$ cat src/rtl/cmd_sched_if.sv
// Request/command handshake bundle for cmd_sched: four requesters in, one
// command stream out to the game engine, plus occupancy/drop status.
interface cmd_sched_if #(
    parameter int DEPTH = 16,
    parameter int CMD_W = 4
);
    logic [3:0]              req_valid;
    logic [4*CMD_W-1:0]      req_cmd;
    logic [3:0]              req_ready;
    logic                    cmd_valid;
    logic [CMD_W-1:0]        cmd;
    logic                    cmd_ready;
    logic [$clog2(DEPTH):0]  level;
    logic [7:0]              drop_cnt;

    modport master (
        output req_valid, req_cmd, cmd_ready,
        input  req_ready, cmd_valid, cmd, level, drop_cnt
    );

    modport slave (
        input  req_valid, req_cmd, cmd_ready,
        output req_ready, cmd_valid, cmd, level, drop_cnt
    );
endinterface

$ cat src/rtl/cmd_sched.sv
// Round-robin command scheduler feeding a FIFO to the game engine.
// Optional CMD_SCHED_COALESCE_EN: drop requester-3 commands equal to the FIFO tail.
module cmd_sched #(
    parameter int DEPTH = 16,
    parameter int CMD_W = 4
) (
    input  logic       clk,
    input  logic       reset_n,
    input  logic       en,
    input  logic       flush,
    cmd_sched_if.slave bus
);
    localparam int AW = $clog2(DEPTH);
    localparam logic [AW:0] FULL_LVL = (AW+1)'(DEPTH);

    logic [CMD_W-1:0] mem [DEPTH];
    logic [AW-1:0]    wr_ptr;
    logic [AW-1:0]    rd_ptr;
    logic [AW:0]      level_q;
    logic [1:0]       rr_ptr;
    logic [7:0]       drop_q;

    logic [3:0]       grant;
    logic [1:0]       grant_idx;
    logic             grant_any;
    logic [CMD_W-1:0] grant_cmd;
    logic             head_valid;
    logic             push;
    logic             pop;
    logic             drop;

    assign head_valid = (level_q != '0);

    // Full blocks grants even when a pop happens in the same cycle.
    always_comb begin
        grant     = '0;
        grant_idx = '0;
        grant_any = 1'b0;
        if (reset_n && en && !flush && (level_q != FULL_LVL)) begin
            for (int unsigned i = 1; i <= 4; i++) begin
                if (!grant_any && bus.req_valid[rr_ptr + 2'(i)]) begin
                    grant_any = 1'b1;
                    grant_idx = rr_ptr + 2'(i);
                end
            end
            if (grant_any)
                grant[grant_idx] = 1'b1;
        end
    end

    assign grant_cmd = bus.req_cmd[grant_idx*CMD_W +: CMD_W];

`ifdef CMD_SCHED_COALESCE_EN
    logic coalesce;
    assign coalesce = (grant_idx == 2'd3) && head_valid &&
                      (grant_cmd == mem[wr_ptr - AW'(1)]);
    assign push = grant_any && (grant_cmd != '0) && !coalesce;
`else
    assign push = grant_any && (grant_cmd != '0);
`endif

    assign drop = grant_any && !push;
    assign pop  = head_valid && bus.cmd_ready && !flush;

    always_ff @(posedge clk or negedge reset_n) begin
        if (!reset_n) begin
            wr_ptr  <= '0;
            rd_ptr  <= '0;
            level_q <= '0;
            rr_ptr  <= 2'd3;
            drop_q  <= '0;
        end else begin
            if (grant_any)
                rr_ptr <= grant_idx;
            if (drop && (drop_q != '1))
                drop_q <= drop_q + 8'd1;
            if (flush) begin
                wr_ptr  <= '0;
                rd_ptr  <= '0;
                level_q <= '0;
            end else begin
                if (push)
                    wr_ptr <= wr_ptr + AW'(1);
                if (pop)
                    rd_ptr <= rd_ptr + AW'(1);
                if (push && !pop)
                    level_q <= level_q + (AW+1)'(1);
                else if (pop && !push)
                    level_q <= level_q - (AW+1)'(1);
            end
        end
    end

    always_ff @(posedge clk) begin
        if (push)
            mem[wr_ptr] <= grant_cmd;
    end

    assign bus.req_ready = grant;
    assign bus.cmd_valid = head_valid;
    assign bus.cmd       = head_valid ? mem[rd_ptr] : '0;
    assign bus.level     = level_q;
    assign bus.drop_cnt  = drop_q;
endmodule

$ cat src/flat_wrapper.sv
// flat-port wrapper written by rule: the top's interface ports become plain ports
module cmd_sched_flat 
#(
    parameter int DEPTH = 16,
    parameter int CMD_W = 4
)
  (clk, reset_n, en, flush, bus_req_valid, bus_req_cmd, bus_cmd_ready, bus_req_ready, bus_cmd_valid, bus_cmd, bus_level, bus_drop_cnt);
  cmd_sched_if #(.DEPTH(DEPTH), .CMD_W(CMD_W)) bus_i ();
  input  logic clk;
  input  logic reset_n;
  input  logic en;
  input  logic flush;
  input wire logic [$bits(bus_i.req_valid)-1:0] bus_req_valid;
  input wire logic [$bits(bus_i.req_cmd)-1:0] bus_req_cmd;
  input wire logic [$bits(bus_i.cmd_ready)-1:0] bus_cmd_ready;
  output wire logic [$bits(bus_i.req_ready)-1:0] bus_req_ready;
  output wire logic [$bits(bus_i.cmd_valid)-1:0] bus_cmd_valid;
  output wire logic [$bits(bus_i.cmd)-1:0] bus_cmd;
  output wire logic [$bits(bus_i.level)-1:0] bus_level;
  output wire logic [$bits(bus_i.drop_cnt)-1:0] bus_drop_cnt;
  assign bus_i.req_valid = bus_req_valid;
  assign bus_i.req_cmd = bus_req_cmd;
  assign bus_i.cmd_ready = bus_cmd_ready;
  assign bus_req_ready = bus_i.req_ready;
  assign bus_cmd_valid = bus_i.cmd_valid;
  assign bus_cmd = bus_i.cmd;
  assign bus_level = bus_i.level;
  assign bus_drop_cnt = bus_i.drop_cnt;
  cmd_sched #(.DEPTH(DEPTH), .CMD_W(CMD_W)) u_core (.clk(clk), .reset_n(reset_n), .en(en), .flush(flush), .bus(bus_i));
endmodule
$ cat config.mk
export PLATFORM = ihp-sg13g2
export DESIGN_NAME = cmd_sched_flat
export DESIGN_NICKNAME = d
export VERILOG_FILES = /design/src/rtl/cmd_sched_if.sv /design/src/rtl/cmd_sched.sv /design/src/flat_wrapper.sv
export SDC_FILE = /design/constraint.sdc
export NUM_CORES = 1
export LEC_CHECK = 0
export ABC_AREA = 1
export ABC_CLOCK_PERIOD_IN_PS = 2210
export BUFFER_PORTS_ARGS = -buffer_cell sg13g2_buf_1
export CORE_MARGIN = 30
export CORE_UTILIZATION = 47
export CTS_BUF_LIST = sg13g2_buf_8
export DETAILED_ROUTE_END_ITERATION = 8
export PLACE_DENSITY = 0.72
export SLEW_MARGIN = 40
export SYNTH_ARGS = -nofsm -noshare
export SYNTH_HDL_FRONTEND = slang
export SYNTH_SLANG_ARGS = --single-unit
$ cat constraint.sdc
create_clock -name clk -period 2.21 [get_ports clk]
set_input_delay 0.3315 -clock clk [delete_from_list [all_inputs] [get_ports clk]]
set_output_delay 0.3315 -clock clk [all_outputs]
set_load 0.005 [all_outputs]
After elaboration in Yosys (flattened, before gate mapping):

Memories as Yosys holds them, arrays and structs flattened.
Cells that the tools add are included.

* register bits: 23
* bits in latches: 0
* RAM bits: 64
* ROM bits: 0
* logic and storage cells: 85
* memories kept: 1

* $add $sub $neg: 8
* multiply operators: 0
* divide/modulo/power cells: 0
* order comparisons: 6
* equal/unequal tests: 2
* shifts and indexed selects: 1
* muxes and demuxes: 37
* bitwise logic cells: 0
* reductions and logical operators: 25

Memory list
* u_core.mem: depth 16, width 4, rd ports 1, clocked after memory_dff 0, wr ports 1, line cmd_sched.sv:16 `logic [CMD_W-1:0] mem [DEPTH];`

Operators with widths (number)
* two-way mux 4 bit: 7
* two-way mux 1 bit: 16
* variable part select 16 x 5 -> 4 bit: 1
* less-than comparator 2 x 3 -> 1 bit, second input constant: 5
* two-way mux 5 bit: 3
* logical AND 1 bit: 14
* two-way mux 2 bit: 6
* adder 4 x 1 -> 4 bit, second input constant: 2
* adder 8 x 1 -> 8 bit, second input constant: 1
* binary-select mux 1 bit (select 2 bit): 4
* != test 8 bit, second input constant: 1
* logical NOT 1 bit: 6
* adder 5 x 1 -> 5 bit, second input constant: 1
* != test 5 bit, second input constant: 1
* nonzero test 5 bit: 1
* subtractor 5 x 1 -> 5 bit, second input constant: 1
* adder 2 bit, second input constant: 2
* nonzero test 2 bit: 2
* nonzero test 4 bit: 1
* nonzero test 3 bit: 1
* adder 2 x 1 -> 2 bit, second input constant: 1
* demux 1 bit (select 2 bit): 1
* >= comparator 2 x 1 -> 1 bit, second input constant: 1

Logic depth before layout (Yosys ltp):

Gate-level depths: netlist of run 1.

* word-level depth: 26
* gate-level depth with buffers: 29

Worst setup path after synthesis of run 1:

Ideal clock, no wire load.

* path kind: input -> register
* from: input bus_req_valid[2]
* to: register u_core.level_q[4] (netlist: u_core.bus.level[4])
* setup time: 0.118 ns
* data arrival time: 1.881 ns
* slack: 0.212 ns
* stages: 24
* buffers on the path: 2
* cell sequence: inv_1 nand2_2 nand2_2 nand2_2 nor2_2 nand2_1 nand3_1 buf_8 nand3_1 buf_8 nand2b_2 nand3_1 nand2_2 nor2_2 nand2_2 nand3_1 xnor2_1 nor2b_2 nand2_2 nand2_2 nand2_2 nand2_2 nand2_2 nor2b_2

* word-level cells in the longest chain between the ends: 23
* elaborated cells between the ends (all ways): 38
* classes of those cells: shift (1); mux (25); reduce/logical (12)

Ends and longest elaborated chain
* start: declaration: line flat_wrapper.sv:13 `input wire logic [$bits(bus_i.req_valid)-1:0] bus_req_valid;`
* binary-select mux 1 bit (select 2 bit): line cmd_sched.sv:41 `if (!grant_any && bus.req_valid[rr_ptr + 2'(i)]) begin`
* two-way mux 1 bit (not written as such): line cmd_sched.sv:41
* two-way mux 1 bit: line cmd_sched.sv:41
* two-way mux 1 bit: line cmd_sched.sv:39 `if (reset_n && en && !flush && (level_q != FULL_LVL)) begin`
* logical NOT 1 bit: line cmd_sched.sv:41
* logical AND 1 bit: line cmd_sched.sv:41
* two-way mux 1 bit: line cmd_sched.sv:41
* two-way mux 1 bit: line cmd_sched.sv:39
* [... 6 more ...]
* two-way mux 2 bit: line cmd_sched.sv:41
* two-way mux 2 bit (2 in series): line cmd_sched.sv:39
* variable part select 16 x 5 -> 4 bit: line cmd_sched.sv:51 `assign grant_cmd = bus.req_cmd[grant_idx*CMD_W +: CMD_W];`
* nonzero test 4 bit: line cmd_sched.sv:59 `assign push = grant_any && (grant_cmd != '0);`
* logical AND 1 bit (*): line cmd_sched.sv:59
* logical AND 1 bit or logical NOT 1 bit (tied branches): line cmd_sched.sv:86, cmd_sched.sv:88
* two-way mux 5 bit or logical AND 1 bit (tied branches): line cmd_sched.sv:86, cmd_sched.sv:88
* two-way mux 5 bit or nonzero test 3 bit (tied branches)
* end signal: assignment: line cmd_sched.sv:87 `level_q <= level_q + (AW+1)'(1);`
* end signal: assignment: line cmd_sched.sv:89 `level_q <= level_q - (AW+1)'(1);`
* end: declaration: line cmd_sched.sv:19 `logic [AW:0] level_q;`

Mark *: on every way between the ends. The rest lies on a longest branch, timed or not. The select of a mux whose other input is x is not followed.
A chain may end at the register's enable or synchronous reset.

Worst setup path after layout of run 1:

* from: register u_core.rr_ptr[0]
* to: register u_core.level_q[3] (netlist: u_core.bus.level[3])

* word-level cells in the longest chain between the ends: 24
* elaborated cells between the ends (all ways): 41
* classes of those cells: add/sub (3); shift (1); mux (25); reduce/logical (12)

Ends and longest elaborated chain
* start: declaration: line cmd_sched.sv:20 `logic [1:0] rr_ptr;`
* start signal: assignment: line cmd_sched.sv:74 `rr_ptr <= grant_idx;`
* adder 2 x 1 -> 2 bit: line cmd_sched.sv:41, cmd_sched.sv:43
* binary-select mux 1 bit (select 2 bit): line cmd_sched.sv:41
* two-way mux 1 bit (not written as such): line cmd_sched.sv:41
* two-way mux 1 bit: line cmd_sched.sv:41
* two-way mux 1 bit: line cmd_sched.sv:39
* logical NOT 1 bit: line cmd_sched.sv:41
* logical AND 1 bit: line cmd_sched.sv:41
* two-way mux 1 bit: line cmd_sched.sv:41
* [... 7 more ...]
* two-way mux 2 bit: line cmd_sched.sv:41
* two-way mux 2 bit (2 in series): line cmd_sched.sv:39
* variable part select 16 x 5 -> 4 bit: line cmd_sched.sv:51
* nonzero test 4 bit: line cmd_sched.sv:59
* logical AND 1 bit (*): line cmd_sched.sv:59
* logical AND 1 bit or logical NOT 1 bit (tied branches): line cmd_sched.sv:86, cmd_sched.sv:88
* two-way mux 5 bit or logical AND 1 bit (tied branches): line cmd_sched.sv:86, cmd_sched.sv:88
* two-way mux 5 bit or nonzero test 3 bit (tied branches)

Marked as above.

==> qor.yml, run 1 <==
clk_path_buf_depth: 2
ys_ff_latch: 87
crit_path_max_fanout: 7
syn_inst: 577
fin_util: 0.569
cellPowerDensity_nw_per_um2: 464
finalHoldViolations: 0
start_util: 0.485
p_leak_nw: 532
gp_congestion: 0.526
ant_nets: 0
avgViaCountPerCell: 5.71
cts_buffers: 17
wirelength_metal2_mm: 8.77
wire_per_inst_um: 22.8
path_class: "reg2reg"
synth_compound_area_frac: 0.119
syn_avg_cell_area_um2: 15.1
portBuffers: 46
violations: "max-fanout violations"
clkSlewWorstSetupHoldPaths_ns: 0.03
core_um2: 18000
tightest_slew_ns: 0.335
drive_gt1_frac: 0.146
postPlaceCellArea_um2: 9570
end_kind: "register"
syn_to_final_growth_pct: 17.3
startpoint_type: "register"
place.detailed.hpwl_mm: 13.3
ir_drop_uv: 10600
nNetsFinal: 760
max_clock_freq_mhz: 485
antenna_found_initial: 0
stdcell_area_um2: 10200
netlist_area_um2: 8710
die_w_um: 196
die_height_um: 196
wl_metal3_mm: 7.33
grt_use_total: 0.0591
grt_max_degree: 17
cts_tree: "built"
drv_fanout: 1
synthDistinctLibCells: 32
worstHoldPathType: "reg2reg"
yosysWarningCount: 1
grt_pass1_wl_mm: 26.3
dieArea_um2: 38500
setup_violations: 0
grt_pass1_vias: 4166
drc_errors: 0
cts_hold_buf: 0
crit_required_ns: 2.32
ys_seq_area_frac: 0.489
outcome: "complete, but fails checks"
cts_root_buffer: "buf_8"
relSlewSlack: 0.866
finClkSkew_ns: 0.00281
drt_wl_total_mm: 16.9
yosys.area_share.simple: 0.311
finalCriticalPeriod_ns: 2.06
synth_xor_area_frac: 0.0183
final_cell_mix: "nand2_1, buf_1, dfrbpq_1"
yosys-mux-area-fraction: 0
antennaDiodeCount: 0
cts.sinks: 87
synth_comb_area_leader: "simple AND/OR/NAND/NOR gates"
clock_latency_ns: 0.23
overflow: 0
final_common_cell: "nand2_1"
h-tree-depth: 4
taps: 0
io_pins: 47
period_share: 0.933
n_fill_cell: 1006
arrival_ns: 2.17
dr.pass1.iters: 5
dr_total_vias: 4235
drt_iter0_markers: 269
route.metal4.wl_um: 812
maxCapViolations: 0
fp-row-count: 35
slew_viol_final: 0
rsz0062_at_grt: "true"
## kinds of logic after synthesis
group / count (synthesis)
flops: 87
compound gates: 109
xor+xnor: 11
other cells: 1
buf+inv: 68
simple gates: 301
## final timing paths
check                                              from                                 end  slack, ns  cells past startpoint
min in group asynchronous                       reset_n  u_core.bus.drop_cnt[7]$_DFFE_PN0P_       0.34                      1
min reg2reg                  u_core.mem[5][2]$_DFFE_PP_          u_core.mem[5][2]$_DFFE_PP_       0.29                      2
max                        u_core.rr_ptr[0]$_DFFE_PN1P_     u_core.bus.level[3]$_DFFE_PN0P_       0.15                     24
max reg2reg                u_core.rr_ptr[0]$_DFFE_PN1P_     u_core.bus.level[3]$_DFFE_PN0P_       0.15                     24
min                          u_core.mem[5][2]$_DFFE_PP_          u_core.mem[5][2]$_DFFE_PP_       0.29                      2
max in group asynchronous                       reset_n        u_core.rd_ptr[3]$_DFFE_PN0P_       1.57                      2
## synthesized netlist by cell type
master	number	area (um^2)
nand2_1	107	777
dfrbpq_1	87	4260
o21ai_1	74	671
nand3_1	51	463
inv_1	46	250
nand2_2	41	446
nand2b_1	32	290
a21oi_1	21	191
nor2_1	20	145
nor2_2	16	174
buf_1	11	79.8
xnor2_1	10	145
a22oi_1	8	86.8
nor3_2	7	114
nand4_1	6	65.3
nor3_1	5	45.4
buf_8	4	94.3
nand2b_2	4	58.1
nor2b_1	4	36.3
nor2b_2	4	50.8
a21oi_2	3	43.5
inv_2	3	21.8
a221oi_1	2	29.0
and2_1	2	18.1
buf_2	2	18.1
a21o_1	1	12.7
buf_16	1	45.4
inv_16	1	34.5
nand3b_1	1	12.7
nor4_1	1	10.9
tiehi	1	7.26
xor2_1	1	14.5
## routing by layer
| metal | up-vias | track usage | part of all wire |
|---|---|---|---|
| Metal1 | 2230 | - | - |
| Metal2 | 1876 | 0.144 | 0.52 |
| Metal3 | 129 | 0.0958 | 0.43 |
| Metal4 | 0 | 0.00170 | 0.048 |
| Metal5 | - | 0 | 0 |
## state kept, by name (all words and copies together), names as in the netlist
name,cells
u_core.bus.level,5
u_core.rr_ptr,2
u_core.mem,64
u_core.wr_ptr,4
u_core.bus.drop_cnt,8
u_core.rd_ptr,4
## cell type report
cell class                 count  area, um^2  share of cell area
clock inverter                 9        49.0             0.00479
sequential                    87        4270               0.417
inverter                      50         307              0.0300
clock buffer                  17         401              0.0392
tie                           64         464              0.0454
multi-input combinational    421        3920               0.383
timing repair buffer          94         818              0.0801
## metrics by stage
| stage | hold slack (ns) | worst slack [ns] | setup TNS [ns] | power [mW] | instances |
|---|---|---|---|---|---|
| 3_3_place_gp | 0.276 | 0.0827 | 0 | 3.67 | 706 |
| 6_report | 0.286 | 0.149 | 0 | 4.74 | 742 |
| 3_5_place_dp | 0.280 | -0.00248 | -0.00248 | 3.71 | 706 |
| 2_1_floorplan | 0.266 | 0.212 | 0 | 3.37 | 640 |
| 4_1_cts | 0.290 | 0.0624 | 0 | 4.70 | 732 |
| 5_1_grt | 0.302 | -0.0287 | -0.0735 | 4.98 | 742 |
## worst max-delay path, cell delays in order, from the launching register on
cell	delay (ns)
dfrbpq_2	0.20
buf_16	0.09
inv_16	0.03
nor2_2	0.08
nor3_2	0.06
nor2_2	0.08
nand2_1	0.08
nand2_2	0.05
buf_1	0.12
and2_2	0.15
nand2_1	0.07
nand2_1	0.05
nand2_1	0.06
nand2_2	0.04
nor2_2	0.04
nand2_2	0.06
nand2_2	0.13
nor2b_2	0.12
nor2b_2	0.06
a21oi_2	0.10
a21oi_2	0.05
nor2_2	0.06
xnor2_1	0.09
nand2_1	0.06
nand2_1	0.03
## report_power, final
part / switching, mW / internal (mW)
Sequential: 0.0881 / 2.36
Combinational: 0.802 / 0.508
Clock: 0.408 / 0.572
Total: 1.30 / 3.44
## repair_timing
| item | CTS | global route |
|---|---|---|
| resized for setup | 0 | 11 |
| setup buffers | 0 | 10 |
| setup endpoints to repair | 0 | 74 |
| hold endpoints to repair | 0 | 0 |
(Power assumes the default switching activity.)
==> inputs of run 2 (changes only) <==
--- a/config.mk
+++ b/config.mk
@@ -6,7 +6,7 @@
 export NUM_CORES = 1
 export LEC_CHECK = 0
 export ABC_AREA = 1
-export ABC_CLOCK_PERIOD_IN_PS = 2210
+export ABC_CLOCK_PERIOD_IN_PS = 1900
 export BUFFER_PORTS_ARGS = -buffer_cell sg13g2_buf_1
 export CORE_MARGIN = 30
 export CORE_UTILIZATION = 47
==> constraint.sdc (replaced) <==
create_clock -name clk -period 1.9 [get_ports clk]
set_input_delay 0.285 -clock clk [delete_from_list [all_inputs] [get_ports clk]]
set_output_delay 0.285 -clock clk [all_outputs]
set_load 0.005 [all_outputs]
==> run 2 against run 1 <==
Compared with the run above: the flow finishes with violations (max-fanout violations, negative setup slack); non-clock buffer count is 55 higher; first-iteration DRC count increased by 25%; register-to-register slack worse by 0.29 ns; sequential power rose by 16%; final area rose by 8.1%; power is 22% higher; critical endpoint is now u_core.bus.level[4]$_DFFE_PN0P_; largest power group unchanged.
==> qor.yml, run 2 (same netlist as run 1, synthesis figures left out) <==
instances_no_fill: 803
p_sw_frac: 0.281
power_frac_clock: 0.203
clkSlewWorstSetupHoldPaths_ns: 0.03
io_pins: 47
die_height_um: 196
drt_iter0_markers: 337
dieArea_um2: 38500
crit_required_ns: 2.01
crit_path_max_incr_delay_ns: 0.20
antennaDiodeCount: 0
combPwrFrac: 0.304
worstHoldPathType: "reg2reg"
worstReg2RegStart: "u_core.rr_ptr[0]$_DFFE_PN1P_"
finalHoldViolations: 0
grt_max_degree: 17
fin_util: 0.615
fin_ws_ns: -0.143
cts_buffers: 17
crit_path_max_fanout: 8
largest_reg_flops: 64
wire_per_inst_um: 23.2
reg2reg_slack_ns: -0.14
violations: "max-fanout violations, negative setup slack"
nNetsFinal: 815
core_um2: 18000
final_cell_mix: "buf_1, nand2_1, dfrbpq_1"
dr_total_vias: 4506
grt_use_total: 0.0638
p_int_mw: 4.15
die_w_um: 196
start_util: 0.485
dr.pass1.iters: 4
cts_root_buffer: "buf_8"
ir_drop_uv: 6700
whs_path_depth: 2
finClkSkew_ns: 0.00466
p_leak_nw: 496
drive_gt1_frac: 0.207
power.switching_mw: 1.62
max_clock_freq_mhz: 489
critPathBufInv: 3
outcome: "complete, but fails checks"
taps: 0
n_fill_cell: 955
cts_tree: "built"
grt_pass1_vias: 4501
grt_pass1_wl_mm: 29.0
r2r_end: "u_core.bus.level[4]$_DFFE_PN0P_"
h-tree-depth: 4
crit_chain: "buf_16 -> inv_16 -> nor2_2 -> nor3_2 -> nor2_2 -> nand2_2 -> nand2_2 -> nand3_1 -> buf_8 -> nand2_2 -> nand2_2 -> nand2_2 -> nand2_2 -> nor2_2 -> nand2_2 -> nand3_1 -> xnor2_1 -> nor2b_2 -> nand2_2 -> nand2_2 -> nand2_2 -> nand2_2 -> nand2_2 -> nor2b_2"
drv_fanout: 1
place.detailed.hpwl_mm: 14.2
maxCapViolations: 0
rsz0062_at_grt: "true"
hold_end: "u_core.mem[2][3]$_DFFE_PP_"
antenna_found_initial: 0
drt_wl_total_mm: 18.7
startpoint_type: "register"
arrival_ns: 2.15
period_share: 1.08
cts.sinks: 87
multi_input_area_um2: 4020
avgViaCountPerCell: 5.61
cp_slowest_cell: "dfrbpq_2"
gp_congestion: 0.513
syn_to_final_growth_pct: 26.7
relSlewSlack: 0.877
clock_latency_ns: 0.23
setup_violations: 75
fp-row-count: 35
seq_area_um2: 4270
top_register: "u_core.mem"
overflow: 0
r2r_cells: 24
clk_path_buf_depth: 2
portBuffers: 46
slew_viol_final: 0
finalCriticalPeriod_ns: 2.04
tightest_slew_ns: 0.308
hp-start: "u_core.mem[2][3]$_DFFE_PP_"
end_kind: "register"
pwr-share-seq: 0.493
drc_errors: 0
dp.cells: 752
cellPowerDensity_nw_per_um2: 523
final_common_cell: "buf_1"
cp_common_cell: "nand2_2"
path_class: "reg2reg"
ant_nets: 0
critPathTopFamily: "simple AND/OR/NAND/NOR gates"
## run 2: cell types whose count changed in the layout (fill, tap and decap cells not counted), sizes merged
cell  previous run  this run
inv             59        65
buf            111       166
## run 2: power by group through the flow
stage          Combinational [mW]  Clock [mW]  Sequential [mW]
6_report                     1.76        1.17             2.85
2_1_floorplan                1.09           0             2.84
3_5_place_dp                 1.64           0             2.87
5_1_grt                      1.94        1.26             2.86
3_3_place_gp                 1.59           0             2.86
4_1_cts                      1.73        1.19             2.85
## run 2: per-layer routing
layer   GRT usage  wire [um]  vias to the layer above  part of all wire
Metal1          -          -                     2334                 -
Metal2      0.164      10500                     2048              0.56
Metal3     0.0977       7490                      121              0.40
Metal4   0.000908        674                        3             0.036
Metal5          0         38                        -            0.0020
## run 2: stage by stage
stage | TNS [ns] | instance area, um^2 | hold WS [ns] | power, mW | setup slack [ns]
after global routing | -19.90 | 11000 | 0.300 | 6.07 | -0.333
after global placement | -2.88 | 10100 | 0.276 | 4.44 | -0.0950
after floorplan | -0.0618 | 9190 | 0.266 | 3.92 | -0.0386
after detailed placement | -8.60 | 10100 | 0.280 | 4.51 | -0.194
final | -5.90 | 11000 | 0.287 | 5.78 | -0.143
after CTS | -4.13 | 10800 | 0.286 | 5.77 | -0.110
## run 2: worst min-delay path: stages (launching register included)
cell and delay (ns):
dfrbpq_1 0.18, nand2_1 0.04, o21ai_1 0.04
## run 2: layout make-up
type | count | area share
Tie cell | 64 | 0.0421
Sequential cell | 87 | 0.386
Clock buffer | 17 | 0.0363
Inverter | 50 | 0.0289
Multi-Input combinational cell | 421 | 0.364
Timing Repair Buffer | 149 | 0.135
Clock inverter | 15 | 0.00739
## run 2: how the worst max path moves through the flow
stage,from,to,slack [ns],cells after the start
5_1_grt,u_core.rr_ptr[0]$_DFFE_PN1P_,u_core.mem[15][2]$_DFFE_PP_,-0.33,21
6_report,u_core.rr_ptr[0]$_DFFE_PN1P_,u_core.bus.level[4]$_DFFE_PN0P_,-0.14,24
2_1_floorplan,u_core.rr_ptr[0]$_DFFE_PN1P_,u_core.bus.level[4]$_DFFE_PN0P_,-0.04,26
3_3_place_gp,bus_req_valid[1],u_core.bus.level[2]$_DFFE_PN0P_,-0.09,20
3_5_place_dp,bus_req_valid[1],u_core.bus.level[3]$_DFFE_PN0P_,-0.19,21
4_1_cts,u_core.rr_ptr[0]$_DFFE_PN1P_,u_core.bus.level[3]$_DFFE_PN0P_,-0.11,22
## run 2: repair_timing
| action | CTS | global route |
|---|---|---|
| setup buffers | 14 | 11 |
| endpoints found under the setup margin | 73 | 85 |
| hold buffers | 0 | 0 |
| pin swaps | 11 | 17 |
| gates resized for setup | 13 | 38 |
==> inputs of run 3 (changes only) <==
--- a/config.mk
+++ b/config.mk
@@ -6,13 +6,13 @@
 export NUM_CORES = 1
 export LEC_CHECK = 0
 export ABC_AREA = 1
-export ABC_CLOCK_PERIOD_IN_PS = 1900
+export ABC_CLOCK_PERIOD_IN_PS = 2160
 export BUFFER_PORTS_ARGS = -buffer_cell sg13g2_buf_1
 export CORE_MARGIN = 30
 export CORE_UTILIZATION = 47
 export CTS_BUF_LIST = sg13g2_buf_8
 export DETAILED_ROUTE_END_ITERATION = 8
-export PLACE_DENSITY = 0.72
+export PLACE_DENSITY_LB_ADDON = 0.1
 export SLEW_MARGIN = 40
 export SYNTH_ARGS = -nofsm -noshare
 export SYNTH_HDL_FRONTEND = slang
==> constraint.sdc (replaced) <==
create_clock -name clk -period 2.16 [get_ports clk]
set_input_delay 0.324 -clock clk [delete_from_list [all_inputs] [get_ports clk]]
set_output_delay 0.324 -clock clk [all_outputs]
set_load 0.005 [all_outputs]
==> run 3 against run 2 <==
Compared with the run above: largest power group unchanged; register-to-register slack improved by 0.19 ns; core utilization decreased by 3.2 points; critical endpoint is now u_core.bus.level[3]$_DFFE_PN0P_; count of clock-buffer cells in the layout unchanged; sequential share of layout area increased by 2.1 points; routed wire length decreased by 5.7%; final area decreased by 5.2%; the run ends with max-fanout violations unresolved; power decreased by 15%.
==> qor.yml, run 3 (same netlist as run 1, synthesis figures left out) <==
outcome: "complete, but fails checks"
violations: "max-fanout violations"
portBuffers: 46
grt_use_total: 0.0605
cts_buffers: 17
taps: 0
crit_required_ns: 2.27
cellPowerDensity_nw_per_um2: 468
overflow: 0
max_clock_freq_mhz: 472
end_kind: "register"
cp_slowest_cell: "dfrbpq_1"
tightest_slew_ns: 0.362
core_um2: 18000
arrival_ns: 2.23
final_cell_mix: "buf_1, nand2_1, dfrbpq_1"
critPathTopFamily: "simple AND/OR/NAND/NOR gates"
crit_chain: "buf_8 -> nor2_2 -> nor3_1 -> nor2_2 -> buf_1 -> nand4_1 -> nand3_1 -> nand2_2 -> buf_1 -> nand3_1 -> nand2_2 -> nor2_2 -> nand2_2 -> buf_1 -> nand4_1 -> a21oi_2 -> a21oi_2 -> nor2_2 -> xnor2_1 -> nand2_1 -> nand2_1"
die_height_um: 196
dp.cells: 710
wire_per_inst_um: 22.8
drt_wl_total_mm: 17.6
finClkSkew_ns: 0.00933
power_mw: 4.90
final_common_cell: "buf_1"
ant_nets: 0
rsz0062_at_grt: "true"
maxCapViolations: 0
cts_tree: "built"
cp_common_cell: "nor2_2"
syn_to_final_growth_pct: 20.2
place.detailed.hpwl_mm: 13.5
finalCriticalPeriod_ns: 2.12
antennaDiodeCount: 0
grt_pass1_vias: 4217
worstHoldPathType: "reg2reg"
clock_latency_ns: 0.23
h-tree-depth: 4
dr_total_vias: 4324
drv_fanout: 1
avgViaCountPerCell: 5.59
top_register: "u_core.mem"
p_leak_nw: 510
grt_max_degree: 17
cts_root_buffer: "buf_8"
startpoint_type: "register"
io_pins: 47
grt_pass1_wl_mm: 27.2
dieArea_um2: 38500
slew_viol_final: 0
period_share: 0.980
setup_violations: 0
clkSlewWorstSetupHoldPaths_ns: 0.03
instances_no_fill: 773
drt_iter0_markers: 203
crit_path_max_fanout: 7
ir_drop_uv: 7120
critPathBufInv: 4
fp-row-count: 35
gp_congestion: 0.527
path_class: "reg2reg"
clk_path_buf_depth: 2
relSlewSlack: 0.856
start_util: 0.485
die_w_um: 196
dr.pass1.iters: 6
drc_errors: 0
crit_path_max_incr_delay_ns: 0.19
antenna_found_initial: 0
cts.sinks: 87
largest_reg_flops: 64
drive_gt1_frac: 0.158
nNetsFinal: 791
finalHoldViolations: 0
-- run 3: layout make-up --
class                   instances  area [um^2]
fillers                      1027         7500
flip-flops and latches         87         4260
multi-input cells             421         3950
repair buffers                125         1040
tie cells                      64          464
clock buffers                  17          401
inverters                      50          307
clock inverters                 9         49.0
-- run 3: worst min-delay path, cell delays in order (launching register included) --
cell and delay (ns):
dfrbpq_1 0.18, nand2_1 0.04, o21ai_1 0.04
-- run 3: metal layers --
| layer | vias up | GRT usage | wire length (um) |
|---|---|---|---|
| Metal5 | - | 0 | 0 |
| Metal4 | 0 | 0.000681 | 545 |
| Metal3 | 92 | 0.0961 | 7500 |
| Metal2 | 1948 | 0.151 | 9550 |
| Metal1 | 2284 | - | - |
-- run 3: worst paths after layout --
kind | startpoint | endpoint | slack [ns] | cells past startpoint
worst min register to register | u_core.mem[13][3]$_DFFE_PP_ | u_core.mem[13][3]$_DFFE_PP_ | 0.29 | 2
max in group asynchronous | reset_n | u_core.wr_ptr[0]$_DFFE_PN0P_ | 1.41 | 3
worst min-delay path | u_core.mem[13][3]$_DFFE_PP_ | u_core.mem[13][3]$_DFFE_PP_ | 0.29 | 2
worst max register to register | u_core.rr_ptr[0]$_DFFE_PN1P_ | u_core.bus.level[3]$_DFFE_PN0P_ | 0.04 | 21
min in group asynchronous | reset_n | u_core.bus.level[3]$_DFFE_PN0P_ | 0.42 | 2
worst max-delay path | u_core.rr_ptr[0]$_DFFE_PN1P_ | u_core.bus.level[3]$_DFFE_PN0P_ | 0.04 | 21
-- run 3: through the flow --
| step | cell area (um^2) | hold WS [ns] | setup TNS, ns | setup WS, ns | util |
|---|---|---|---|---|---|
| 2_1_floorplan | 9170 | 0.266 | 0 | 0.169 | - |
| 3_3_place_gp | 9650 | 0.275 | 0 | 0.00832 | 0.537 |
| 3_5_place_dp | 9650 | 0.279 | -1.39 | -0.0784 | 0.537 |
| 4_1_cts | 10200 | 0.289 | 0 | 0.000587 | 0.565 |
| 5_1_grt | 10500 | 0.300 | -2.62 | -0.116 | 0.583 |
| 6_report | 10500 | 0.287 | 0 | 0.0431 | 0.583 |
-- run 3: power breakdown --
group | internal, mW | switching, mW
Sequential | 2.41 | 0.0865
Clock | 0.585 | 0.421
Combinational | 0.548 | 0.847
-- run 3: repair_timing --
item                                    CTS  global route
resized for setup                         0            16
pin swaps                                 1            23
setup buffers                             8            29
hold buffers                              0             0
endpoints found under the setup margin   14            79
